File: src/rtl/hazard_fwd_ctrl_if.sv
// Connection bundle between the decode stage and the hazard/forwarding controller.
// The pipeline drives the decode-side fields; the controller returns mux selects, stall/flush and counters.
interface hazard_fwd_ctrl_if #(
  parameter int RA_W  = 5,
  parameter int CNT_W = 16
);
  logic            id_valid;
  logic [RA_W-1:0] id_rs1;
  logic [RA_W-1:0] id_rs2;
  logic            id_rs1_used;
  logic            id_rs2_used;
  logic [RA_W-1:0] id_rd;
  logic            id_we;
  logic            id_is_load;
  logic            br_taken;

  logic [1:0]       fwd_a_sel;
  logic [1:0]       fwd_b_sel;
  logic             stall_if;
  logic             stall_id;
  logic             flush_id;
  logic             flush_ex;
  logic [CNT_W-1:0] load_use_cnt;
  logic [CNT_W-1:0] flush_cnt;

  modport master (
    output id_valid, id_rs1, id_rs2, id_rs1_used, id_rs2_used,
           id_rd, id_we, id_is_load, br_taken,
    input  fwd_a_sel, fwd_b_sel, stall_if, stall_id, flush_id, flush_ex,
           load_use_cnt, flush_cnt
  );

  modport slave (
    input  id_valid, id_rs1, id_rs2, id_rs1_used, id_rs2_used,
           id_rd, id_we, id_is_load, br_taken,
    output fwd_a_sel, fwd_b_sel, stall_if, stall_id, flush_id, flush_ex,
           load_use_cnt, flush_cnt
  );
endinterface

File: src/rtl/hazard_fwd_ctrl.sv
// Hazard/forwarding controller: shadow pipeline of destination info (EX/MEM/WB/RET),
// operand-mux selects, load-use stall, branch flush and saturating debug counters.
module hazard_fwd_ctrl #(
  parameter int RA_W  = 5,
  parameter int CNT_W = 16
) (
  input  logic               clk,
  input  logic               rst,
  hazard_fwd_ctrl_if.slave   bus
);

  typedef struct packed {
    logic            valid;
    logic [RA_W-1:0] rd;
    logic            we;
  } stage_t;

  localparam stage_t BUBBLE = '{valid: 1'b0, rd: {RA_W{1'b0}}, we: 1'b0};

  stage_t           ex_q, ex_d, mem_q, wb_q, ret_q;
  logic             ex_is_load_q, ex_is_load_d;
  logic [RA_W-1:0]  ex_rs1_q, ex_rs1_d, ex_rs2_q, ex_rs2_d;
  logic             ex_rs1_used_q, ex_rs1_used_d, ex_rs2_used_q, ex_rs2_used_d;
  logic [CNT_W-1:0] lu_cnt_q, lu_cnt_d, fl_cnt_q, fl_cnt_d;

  logic             lu_raw_s, br_s, lu_stall_s, flush_ex_s;
  logic [1:0]       fwd_a_s, fwd_b_s;

  function automatic logic src_match(input stage_t s, input logic [RA_W-1:0] r);
    return s.valid && s.we && (s.rd != {RA_W{1'b0}}) && (s.rd == r);
  endfunction

  // Nearest producer wins; RET covers a register file without write-first bypass.
  function automatic logic [1:0] fwd_sel(input logic live, input logic [RA_W-1:0] r,
                                         input stage_t m, input stage_t w, input stage_t t);
    logic [1:0] sel;
    sel = 2'b00;
    if (!live)                sel = 2'b00;
    else if (src_match(m, r)) sel = 2'b01;
    else if (src_match(w, r)) sel = 2'b10;
    else if (src_match(t, r)) sel = 2'b11;
    else                      sel = 2'b00;
    return sel;
  endfunction

  function automatic logic [CNT_W-1:0] sat_inc(input logic [CNT_W-1:0] c, input logic en);
    logic [CNT_W-1:0] n;
    n = c;
    if (en && (c != {CNT_W{1'b1}})) n = c + {{(CNT_W-1){1'b0}}, 1'b1};
    else                            n = c;
    return n;
  endfunction

  // Hazard detection and operand selects, all combinational from shadow state and ID inputs.
  always_comb begin
    lu_raw_s = ex_q.valid && ex_is_load_q && ex_q.we && (ex_q.rd != {RA_W{1'b0}}) && bus.id_valid &&
               ((bus.id_rs1_used && (bus.id_rs1 == ex_q.rd)) ||
                (bus.id_rs2_used && (bus.id_rs2 == ex_q.rd)));
    br_s       = bus.br_taken && !rst;
    // A taken branch discards the ID instruction, so its load-use stall is moot.
    lu_stall_s = lu_raw_s && !br_s && !rst;
    flush_ex_s = lu_stall_s || br_s;
    fwd_a_s    = fwd_sel(ex_q.valid && ex_rs1_used_q, ex_rs1_q, mem_q, wb_q, ret_q);
    fwd_b_s    = fwd_sel(ex_q.valid && ex_rs2_used_q, ex_rs2_q, mem_q, wb_q, ret_q);
  end

  // Next EX entry: bubble when flushed, otherwise the ID instruction gated by id_valid.
  always_comb begin
    ex_d          = BUBBLE;
    ex_is_load_d  = 1'b0;
    ex_rs1_d      = {RA_W{1'b0}};
    ex_rs2_d      = {RA_W{1'b0}};
    ex_rs1_used_d = 1'b0;
    ex_rs2_used_d = 1'b0;
    if (flush_ex_s) begin
      ex_d = BUBBLE;
    end else begin
      ex_d.valid    = bus.id_valid;
      ex_d.rd       = bus.id_rd;
      ex_d.we       = bus.id_we;
      ex_is_load_d  = bus.id_is_load;
      ex_rs1_d      = bus.id_rs1;
      ex_rs2_d      = bus.id_rs2;
      ex_rs1_used_d = bus.id_rs1_used;
      ex_rs2_used_d = bus.id_rs2_used;
    end
    lu_cnt_d = sat_inc(lu_cnt_q, lu_stall_s);
    fl_cnt_d = sat_inc(fl_cnt_q, br_s);
  end

  // Shadow pipeline advance and counter state.
  always_ff @(posedge clk or posedge rst) begin
    if (rst) begin
      ex_q          <= BUBBLE;
      mem_q         <= BUBBLE;
      wb_q          <= BUBBLE;
      ret_q         <= BUBBLE;
      ex_is_load_q  <= 1'b0;
      ex_rs1_q      <= {RA_W{1'b0}};
      ex_rs2_q      <= {RA_W{1'b0}};
      ex_rs1_used_q <= 1'b0;
      ex_rs2_used_q <= 1'b0;
      lu_cnt_q      <= {CNT_W{1'b0}};
      fl_cnt_q      <= {CNT_W{1'b0}};
    end else begin
      ret_q         <= wb_q;
      wb_q          <= mem_q;
      mem_q         <= ex_q;
      ex_q          <= ex_d;
      ex_is_load_q  <= ex_is_load_d;
      ex_rs1_q      <= ex_rs1_d;
      ex_rs2_q      <= ex_rs2_d;
      ex_rs1_used_q <= ex_rs1_used_d;
      ex_rs2_used_q <= ex_rs2_used_d;
      lu_cnt_q      <= lu_cnt_d;
      fl_cnt_q      <= fl_cnt_d;
    end
  end

  assign bus.fwd_a_sel    = fwd_a_s;
  assign bus.fwd_b_sel    = fwd_b_s;
  assign bus.stall_if     = lu_stall_s;
  assign bus.stall_id     = lu_stall_s;
  assign bus.flush_id     = br_s;
  assign bus.flush_ex     = flush_ex_s;
  assign bus.load_use_cnt = lu_cnt_q;
  assign bus.flush_cnt    = fl_cnt_q;

endmodule

File: src/flat_wrapper.sv
// flat-port wrapper written by rule: the top's interface ports become plain ports
module hazard_fwd_ctrl_flat 
#(
  parameter int RA_W  = 5,
  parameter int CNT_W = 16
)
  (clk, rst, bus_id_valid, bus_id_rs1, bus_id_rs2, bus_id_rs1_used, bus_id_rs2_used, bus_id_rd, bus_id_we, bus_id_is_load, bus_br_taken, bus_fwd_a_sel, bus_fwd_b_sel, bus_stall_if, bus_stall_id, bus_flush_id, bus_flush_ex, bus_load_use_cnt, bus_flush_cnt);
  hazard_fwd_ctrl_if #(.RA_W(RA_W), .CNT_W(CNT_W)) bus_i ();
  input  logic clk;
  input  logic rst;
  input wire logic [$bits(bus_i.id_valid)-1:0] bus_id_valid;
  input wire logic [$bits(bus_i.id_rs1)-1:0] bus_id_rs1;
  input wire logic [$bits(bus_i.id_rs2)-1:0] bus_id_rs2;
  input wire logic [$bits(bus_i.id_rs1_used)-1:0] bus_id_rs1_used;
  input wire logic [$bits(bus_i.id_rs2_used)-1:0] bus_id_rs2_used;
  input wire logic [$bits(bus_i.id_rd)-1:0] bus_id_rd;
  input wire logic [$bits(bus_i.id_we)-1:0] bus_id_we;
  input wire logic [$bits(bus_i.id_is_load)-1:0] bus_id_is_load;
  input wire logic [$bits(bus_i.br_taken)-1:0] bus_br_taken;
  output wire logic [$bits(bus_i.fwd_a_sel)-1:0] bus_fwd_a_sel;
  output wire logic [$bits(bus_i.fwd_b_sel)-1:0] bus_fwd_b_sel;
  output wire logic [$bits(bus_i.stall_if)-1:0] bus_stall_if;
  output wire logic [$bits(bus_i.stall_id)-1:0] bus_stall_id;
  output wire logic [$bits(bus_i.flush_id)-1:0] bus_flush_id;
  output wire logic [$bits(bus_i.flush_ex)-1:0] bus_flush_ex;
  output wire logic [$bits(bus_i.load_use_cnt)-1:0] bus_load_use_cnt;
  output wire logic [$bits(bus_i.flush_cnt)-1:0] bus_flush_cnt;
  assign bus_i.id_valid = bus_id_valid;
  assign bus_i.id_rs1 = bus_id_rs1;
  assign bus_i.id_rs2 = bus_id_rs2;
  assign bus_i.id_rs1_used = bus_id_rs1_used;
  assign bus_i.id_rs2_used = bus_id_rs2_used;
  assign bus_i.id_rd = bus_id_rd;
  assign bus_i.id_we = bus_id_we;
  assign bus_i.id_is_load = bus_id_is_load;
  assign bus_i.br_taken = bus_br_taken;
  assign bus_fwd_a_sel = bus_i.fwd_a_sel;
  assign bus_fwd_b_sel = bus_i.fwd_b_sel;
  assign bus_stall_if = bus_i.stall_if;
  assign bus_stall_id = bus_i.stall_id;
  assign bus_flush_id = bus_i.flush_id;
  assign bus_flush_ex = bus_i.flush_ex;
  assign bus_load_use_cnt = bus_i.load_use_cnt;
  assign bus_flush_cnt = bus_i.flush_cnt;
  hazard_fwd_ctrl #(.RA_W(RA_W), .CNT_W(CNT_W)) u_core (.clk(clk), .rst(rst), .bus(bus_i));
endmodule
File: config.mk
export PLATFORM = asap7
export DESIGN_NAME = hazard_fwd_ctrl_flat
export DESIGN_NICKNAME = d
export VERILOG_FILES = /design/src/rtl/hazard_fwd_ctrl_if.sv /design/src/rtl/hazard_fwd_ctrl.sv /design/src/flat_wrapper.sv
export SDC_FILE = /design/constraint.sdc
export NUM_CORES = 1
export LEC_CHECK = 0
export BUFFER_PORTS_ARGS = -buffer_cell BUFx2_ASAP7_75t_R
export CAP_MARGIN = 20
export CORE_MARGIN = 2
export CORE_UTILIZATION = 57
export CORNER = TC
export CTS_CLUSTER_SIZE = 40
export DETAILED_ROUTE_END_ITERATION = 16
export HOLD_SLACK_MARGIN = 10.0
export PLACE_DENSITY = 0.91
export SLEW_MARGIN = 15
export SYNTH_ARGS = -nofsm -noshare
export SYNTH_HDL_FRONTEND = slang
export SYNTH_SLANG_ARGS = --single-unit
File: constraint.sdc
# times in ps, capacitances in fF
create_clock -name clk -period 510 [get_ports clk]
set_input_delay 0 -clock clk [delete_from_list [all_inputs] [get_ports clk]]
set_output_delay 0 -clock clk [all_outputs]
set_load 3 [all_outputs]
* After elaboration in Yosys (flattened, before gate mapping) *
Cells that the tools add are included.

storage, ports and cells
  bits in registers = 73
  bits in latches = 0
  bits in writable memories = 0
  ROM bits = 0
  word-level logic and storage cells = 79
  memories = 0

operators by class
  add/sub/neg operators = 2
  multiply operators = 0
  div/mod/pow operators = 0
  magnitude comparators = 0
  equality and inequality tests = 10
  shift operators = 0
  muxes and demuxes = 14
  bitwise gates (word level) = 0
  reduce and logical (&&, ||, !) cells = 34

operators by type and width
  operator                                                         count
  5-bit == test                                                    8
  16-bit by 1-bit adder with 16-bit output, second input constant  2
  16-bit != test, second input constant                            2
  1-bit logical AND                                                26
  5-bit nonzero test                                               4
  2-bit 2-to-1 mux                                                 8
  5-bit 2-to-1 mux                                                 2
  7-bit 2-to-1 mux                                                 1
  1-bit 2-to-1 mux                                                 3
  1-bit logical NOT                                                2
  1-bit logical OR                                                 2

* Logic depth before layout (Yosys ltp) *
Gate-level depths: netlist of run 1.

  depth after elaboration = 9
  mapped depth = 6
  depth with buffers taken out = 6

* Least setup slack after synthesis of run 1 *
Ideal clock, no wire load.

  kind = input-to-reg
  from = input rst
  to = register u_core.fl_cnt_q[3], in the netlist u_core.bus.flush_cnt[3]
  setup time = 18.9 ps
  data arrival time = 401.6 ps
  required time = 491.1 ps
  setup slack = 89.4 ps
  stages on the path = 6
  buffers on the path = 0
  cells stage by stage = INVx1 NAND2x1 INVx1 OAI21x1 OR4x1 XNOR2x2

on the way
  word-level cells in the longest chain between the ends = 3

ends and longest elaborated chain
  element               line                    text
  from (decl)           flat_wrapper.sv:10      input logic rst;
  1-bit logical NOT     hazard_fwd_ctrl.sv:59   br_s = bus.br_taken && !rst;
  1-bit logical AND     hazard_fwd_ctrl.sv:59
  net bus_flush_id      flat_wrapper.sv:24      output wire logic [$bits(bus_i.flush_id)-1:0] bus_flush_id;
  1-bit logical AND     hazard_fwd_ctrl.sv:49   if (en && (c != {CNT_W{1'b1}})) n = c + {{(CNT_W-1){1'b0}}, 1'b1};
  to (signal assigned)  hazard_fwd_ctrl.sv:104  fl_cnt_q <= {CNT_W{1'b0}};
  to (signal assigned)  hazard_fwd_ctrl.sv:116  fl_cnt_q <= fl_cnt_d;
  to (decl)             hazard_fwd_ctrl.sv:24   logic [CNT_W-1:0] lu_cnt_q, lu_cnt_d, fl_cnt_q, fl_cnt_d;

The timed path passes the listed nets, and every way through them passes these cells.
A chain may end at the register's enable or synchronous reset.

* Worst setup path after layout of run 1 *
  from = register u_core.ex_q[2] (netlist name)
  to = output bus_flush_ex

on the way
  word-level cells in the longest chain between the ends = 7
  elaborated cells between the ends (all ways) = 12
  classes of those cells = eq/ne: 2; reduce/logical: 10

ends and longest elaborated chain
  element                                                       line                                                                 text
  from (decl)                                                   hazard_fwd_ctrl.sv:20                                                stage_t ex_q, ex_d, mem_q, wb_q, ret_q;
  from (signal assigned)                                        hazard_fwd_ctrl.sv:94                                                ex_q <= BUBBLE;
  from (signal assigned)                                        hazard_fwd_ctrl.sv:109                                               ex_q <= ex_d;
  5-bit == test (tied with other cells)                         hazard_fwd_ctrl.sv:57                                                ((bus.id_rs1_used && (bus.id_rs1 == ex_q.rd)) ||
  1-bit logical AND, on equally long branches                   hazard_fwd_ctrl.sv:57, hazard_fwd_ctrl.sv:56, hazard_fwd_ctrl.sv:58
  1-bit logical OR / 1-bit logical AND (equally long branches)  hazard_fwd_ctrl.sv:57, hazard_fwd_ctrl.sv:56
  1-bit logical AND (*)                                         hazard_fwd_ctrl.sv:56                                                lu_raw_s = ex_q.valid && ex_is_load_q && ex_q.we && (ex_q.rd != {RA_W{1'b0}}) && bus.id_valid &&
  1-bit logical AND (*) (2 in a row)                            hazard_fwd_ctrl.sv:61                                                lu_stall_s = lu_raw_s && !br_s && !rst;
  1-bit logical OR (*)                                          hazard_fwd_ctrl.sv:62                                                flush_ex_s = lu_stall_s || br_s;
  to (decl)                                                     flat_wrapper.sv:25                                                   output wire logic [$bits(bus_i.flush_ex)-1:0] bus_flush_ex;

Every way passes the cells marked *; elsewhere a longest branch is shown, timed or not.

==> flow_summary.ini, run 1 <==
[flow_run]
maxCapViolations = 0

[die]
io_pins = 63
die_area_um2 = 186.0
fp-row-count = 35
initial_utilization_pct = 58.61
die_h_um = 13.64
die_w_um = 13.64
core_area_um2 = 90.32

[global_route]
grt_pass1_vias = 3742
gr-total-overflow = 0
track_usage_pct = 7.772
grt_pass1_wl_um = 1845
grt_start_max_net_pins = 74

[setup_path]
critical_path_class = flop to output pin
crit_fanout = 21
critical_path.startpoint = u_core.ex_q[2]
worstPathArrival_ps = 401
worstPathRequired_ps = 510
crit_path_start_kind = flop
endpoint_kind = output pin
rr_startpoint = u_core.ex_q[2]

[route]
drc = 0
route.antenna.remaining_nets = 0
vias = 3751
drtIter0Drc = 143
routed_wl_um = 1148
drt-vias-per-instance = 6.031
drt_pass1_iterations = 3
post_drt_wl_per_cell_um = 1.846

[clocking]
clock_sinks = 73
cts-resized-gates = 0
clock_latency_ps = 65
path_clk_slew_ps = 38
cts.path.max_buffers = 2
cts_root_buffer = BUFx2
numCtsBuffers = 9
cts_tree = done
htree_levels = 3

[sta]
setup-tns-final_ps = 0
relSlewSlack_pct = 35.04
fin_worst_skew_ps = 6.478
post-route-period-util_pct = 78.67
slew_viol_final = 0
setup_viol = 0
worst_slew_pin_slew_ps = 207.9
finalHoldViolCount = 0
holdWs_ps = 15.08
period_minus_slack_ps = 401.2
fmax_mhz = 2492
rsz0062_at_grt = false

[yosys]
synthDistinctLibCells = 28
synthFlopType = DFFASRHQNx1
synth_most_common_cell = DFFASRHQNx1
syn_area_per_cell_um2 = 0.1639
yosys_warnings = 1
synthTopCellsByArea = DFFASRHQNx1, XOR2x2, XNOR2x2
synthTopCellsByCount = DFFASRHQNx1, INVx1, XOR2x2
async_reset_ff_share_pct = 100.0
netlist.area_leader.share_pct = 52.27
synthesis.area_um2 = 52.94
yosysSeqAreaShare_pct = 52.27
yosysTopAreaCell = DFFASRHQNx1
ys_ff_latch = 73
syn_inst = 323

[hold_path]
hp-start = bus_br_taken
holdCritPathClass = primary input to flop

[run_status]
status = finished, final reports clean

[layout]
area_delta_synth_final_pct = 32.06
fin_util_pct = 77.40
finalNonFillerCells = 622
nets = 570
drive_gt1_share_pct = 47.83
antenna_cells = 0

[placed_design]
port_buffers = 62
gp_congestion = 0.5999
place_hpwl_um = 771.1
place_inst = 523

[power]
p_total_w = 0.0003535
switchingPower_w = 0.0001193
power_density_mw_per_mm2 = 5056
p_leak_nw = 48.16
internal_power_w = 0.0002341
p_comb_share_pct = 25.6
irDropWorstVdd_v = 0.001669
switching_share_pct = 33.76
p_clk_share_pct = 30.1
pwr-share-seq_pct = 44.2
final timing paths:
path                                            endpoint  slack [ps]  cells past startpoint
worst max-delay path                        bus_flush_ex         109                      6
worst min-delay path            u_core.bus.flush_cnt[15]          15                      5
worst max register to register            u_core.ex_q[6]         157                      6
worst min register to register           u_core.ret_q[0]          50                      1
max in group asynchronous        u_core.bus.flush_cnt[6]         439                      4
min in group asynchronous             u_core.ex_rs1_q[3]          22                      4
power by group through the flow:
stage	clock network (W)	registers, W	logic (W)
6_report	0.000107	0.000156	0.0000906
3_3_place_gp	0	0.000159	0.0000768
3_5_place_dp	0	0.000160	0.0000779
5_1_grt	0.000111	0.000157	0.0000949
4_1_cts	0.000105	0.000156	0.0000891
2_1_floorplan	0	0.000158	0.0000614
placed cells by master, fill, tap and decap left out, types with 2 or more instances in the layout:
master and n:
NOR2x1 12, XNOR2x2 26, OR3x1 21, AND2x2 27
TIEHIx1 73, NAND2x1 3, AND4x1 4, BUFx10 2
AO21x1 2, NOR3x1 2, DFFASRHQNx1 73, OA21x2 12
XNOR2x1 6, AND5x1 4, AND3x1 2, OR4x1 11
OR2x2 2, INVx1 57, OAI21x1 7, OR4x2 4
XOR2x2 29, OR5x1 8, INVx3 2, BUFx2 155
what timing repair did:
| action | CTS | global route |
|---|---|---|
| hold buffers | 83 | 0 |
| setup buffers | 0 | 0 |
| setup endpoints to repair | 0 | 0 |
| endpoints found under the hold margin | 94 | 0 |
worst max-delay path: stages, from the launching register on:
cell and delay (ps):
DFFASRHQNx1 82, XOR2x2 41, AND5x1 44, AOI22x1 51
OA21x2 70, INVx1 18, BUFx2 26
cell type report:
cell class	count	area [µm²]
clock inverters	3	0.2479
clock buffers	13	1.312
inverters	58	2.552
flip-flops and latches	73	27.67
repair buffers	146	10.66
tie cells	73	3.193
well taps	70	2.041
multi-input cells	186	22.23
fillers	355	20.41
registers in the layout, summed over array words and instances, names as in the netlist:
| signal | cells |
|---|---|
| u_core.ret_q | 7 |
| u_core.bus.load_use_cnt | 16 |
| u_core.ex_q | 7 |
| u_core.ex_rs2_q | 5 |
| u_core.ex_rs1_q | 5 |
| u_core.ex_rs1_used_q | 1 |
| u_core.ex_rs2_used_q | 1 |
| u_core.wb_q | 7 |
| u_core.bus.flush_cnt | 16 |
| u_core.ex_is_load_q | 1 |
| u_core.mem_q | 7 |
routing by layer:
| layer | vias up | routed length [µm] | GRT usage, % |
|---|---|---|---|
| M7 | - | 0 | 0 |
| M6 | 0 | 0 | 0 |
| M5 | 0 | 53 | 2.706 |
| M4 | 49 | 133 | 3.203 |
| M3 | 286 | 630 | 17.66 |
| M2 | 2013 | 330 | 14.06 |
| M1 | 1403 | - | - |
metrics by stage:
stage / instance area [µm²] / worst slack (ps)
floorplan: 56.09 / 89.44
global placement: 62.30 / 195.5
detailed placement: 62.30 / 190.0
CTS: 69.91 / 116.0
global route: 69.91 / 93.77
finish: 69.91 / 108.8
kinds of logic after synthesis:
group / count (synthesis) / share of synthesized area, %
AOI/OAI and AO/OA: 24 / 5.012
xor gates and xnor gates: 61 / 18.65
buffers and inverters: 63 / 5.646
DFF: 73 / 52.27
other: 1 / 0.08262
and+or+nand+nor: 101 / 18.34
(Power assumes the default switching activity.)
==> inputs of run 2 (changes only) <==
Settings changed: ABC_AREA from default to 1, CORE_UTILIZATION 57 to 59, PLACE_DENSITY 0.91 to 0.92.
Clock period 510 ps to 378 ps, I/O delays scaled along.
==> run 2 against run 1 <==
Synthesized area increased by 20%. Clock skew increased by 1.2 ps. Setup slack got worse by 100 ps. Total power increased by 41%. Critical path type unchanged. Routed wire length increased by 29%. Highest routed layer unchanged. Final cell count increased by 18%. Combinational power increased by 63%. Sequential power increased by 36%. Critical endpoint unchanged. Synthesized cell count increased by 29%. Register-to-register slack got worse by 110 ps.
==> flow_summary.ini, run 2 <==
[run_status]
status = finished, final reports clean

[die]
die_w_um = 14.37
initial_utilization_pct = 61.57
fp-row-count = 37
die_h_um = 14.37
die_area_um2 = 206.5
core_area_um2 = 103.0
io_pins = 63

[clocking]
cts.path.max_buffers = 2
cts_tree = done
clock_sinks = 73
cts_root_buffer = BUFx2
htree_levels = 3
path_clk_slew_ps = 46
numCtsBuffers = 9
clock_latency_ps = 70
cts_setup_buffers = 0

[route]
drc = 0
m4WireLength_um = 152
route.antenna.remaining_nets = 0
vias = 4600
drt-vias-per-instance = 6.242
routed_wl_um = 1481
drt_pass1_iterations = 4
drtIter0Drc = 92
dr_wl_m3_um = 810
m2Wirelength_um = 470
post_drt_wl_per_cell_um = 2.009

[hold_path]
holdCritPathClass = primary input to asynchronous set/reset pin

[placed_design]
place_hpwl_um = 886.2
port_buffers = 62
gp_congestion = 0.5583
place_inst = 619

[layout]
nets = 681
layout_common_cells = BUFx2, DFFASRHQNx1, TIEHIx1, INVx1, NAND2x1
fin_util_pct = 79.57
area_delta_synth_final_pct = 29.23
finalNonFillerCells = 737
drive_gt1_share_pct = 43.44
antenna_cells = 0
final_common_cell = BUFx2

[sta]
setup_viol = 0
relSlewSlack_pct = 30.58
fin_worst_skew_ps = 7.714
worst_slew_pin_slew_ps = 222.1
finalHoldViolCount = 0
slew_viol_final = 0
post-route-period-util_pct = 97.97
fmax_mhz = 2700
period_minus_slack_ps = 370.3
setup-tns-final_ps = 0

[global_route]
track_usage_pct = 8.234
gr-total-overflow = 0
grt_pass1_vias = 4315
grt_pass1_wl_um = 2226
grt_start_max_net_pins = 74

[yosys]
synthTopCellsByCount = DFFASRHQNx1, INVx1, NAND2x1
syn_area_per_cell_um2 = 0.1525
synthFlopType = DFFASRHQNx1
synthTopCellsByArea = DFFASRHQNx1, XOR2x2, NAND2x1
yosysSeqAreaShare_pct = 43.62
async_reset_ff_share_pct = 100.0
synth_most_common_cell = DFFASRHQNx1
syn_inst = 416
ys_ff_latch = 73
netlist.area_leader.share_pct = 43.62
synthDistinctLibCells = 31
yosys_warnings = 1
yosysTopAreaCell = DFFASRHQNx1
synthesis.area_um2 = 63.44

[setup_path]
crit_path_start_kind = flop
worstPathArrival_ps = 370
crit_fanout = 11
endpoint_kind = output pin
path_cells = XOR2x2, AND3x1, NAND2x1, AOI21x1, NOR2x2, INVx1, BUFx2
slowest_delay_ps = 92
worstPathRequired_ps = 378
cpMaxStageDelayCell = DFFASRHQNx1
critical_path_class = flop to output pin

[power]
p_total_w = 0.0004979
power_density_mw_per_mm2 = 6074
p_leak_nw = 56.04
irDropWorstVdd_v = 0.002978

[flow_run]
maxCapViolations = 0
run 2: cell families (layout without fill, tap and decap cells):
family                 count (synthesis)  count (layout)  share of synthesized area [%]
buffers and inverters                 79             253                          6.527
flip-flops                            73              73                          43.62
AND/OR/NAND/NOR                      160             161                          26.87
other                                  1              73                        0.06895
AO/OA/AOI/OAI                         49              49                          9.262
XOR/XNOR                              54              54                          13.65
run 2: metal layers:
metal | vias to the layer above | part of all wire, % | global-route usage [%]
M2 | 2539 | 32 | 16.37
M5 | 0 | 3.2 | 1.947
M3 | 321 | 55 | 18.29
M1 | 1692 | - | -
M6 | 0 | 0 | 0
M7 | - | 0 | 0
M4 | 48 | 10 | 3.242
run 2: layout make-up:
type	count	area [µm²]
tie cells	73	3.193
well taps	74	2.158
fillers	420	21.05
inverters	70	3.164
multi-input cells	264	31.73
clock buffers	9	0.6561
repair buffers	167	12.23
clock inverters	7	1.181
flip-flops and latches	73	27.67
run 2: final timing paths:
kind,slack [ps],startpoint,cells past startpoint,end
max reg2reg,43,u_core.ex_q[2],7,u_core.bus.load_use_cnt[0]
min reg2reg,48,u_core.mem_q[6],1,u_core.wb_q[6]
min in group clk,15,bus_id_rs1[3],6,u_core.ex_rs1_q[3]
max in group asynchronous,309,rst,4,u_core.bus.load_use_cnt[8]
min,13,rst,4,u_core.bus.flush_cnt[14]
max,8,u_core.ex_q[2],7,bus_flush_ex
run 2: critical path: cells and delay by family (launching register included):
kind	cells	cell delay, ps
AOI/OAI and AO/OA	1	35
xor gates and xnor gates	1	47
buffers and inverters	2	42
DFF	1	92
and+or+nand+nor	3	79
run 2: what timing repair did:
action,in CTS,in global routing
pin swaps,0,1
cloned,0,1
hold endpoints to repair,108,8
setup endpoints to repair,1,1
gates resized for setup,1,0
hold buffers,93,8
run 2: report_power, final:
group | switching [W] | internal [W] | leakage [nW] | total [W]
Clock | 0.000101 | 0.0000368 | 1.57 | 0.000137
Sequential | 0.0000267 | 0.000186 | 12.1 | 0.000212
Combinational | 0.0000727 | 0.0000755 | 42.4 | 0.000148
run 2: stage by stage:
step | area (µm²) | setup WS, ps | hold WS (ps)
2_1_floorplan | 66.59 | 52.94 | 6.785
3_3_place_gp | 72.64 | 63.97 | 23.66
3_5_place_dp | 72.64 | 55.31 | 23.80
4_1_cts | 81.31 | 15.66 | 10.27
5_1_grt | 81.98 | -6.033 | 11.56
6_report | 81.98 | 7.662 | 13.04
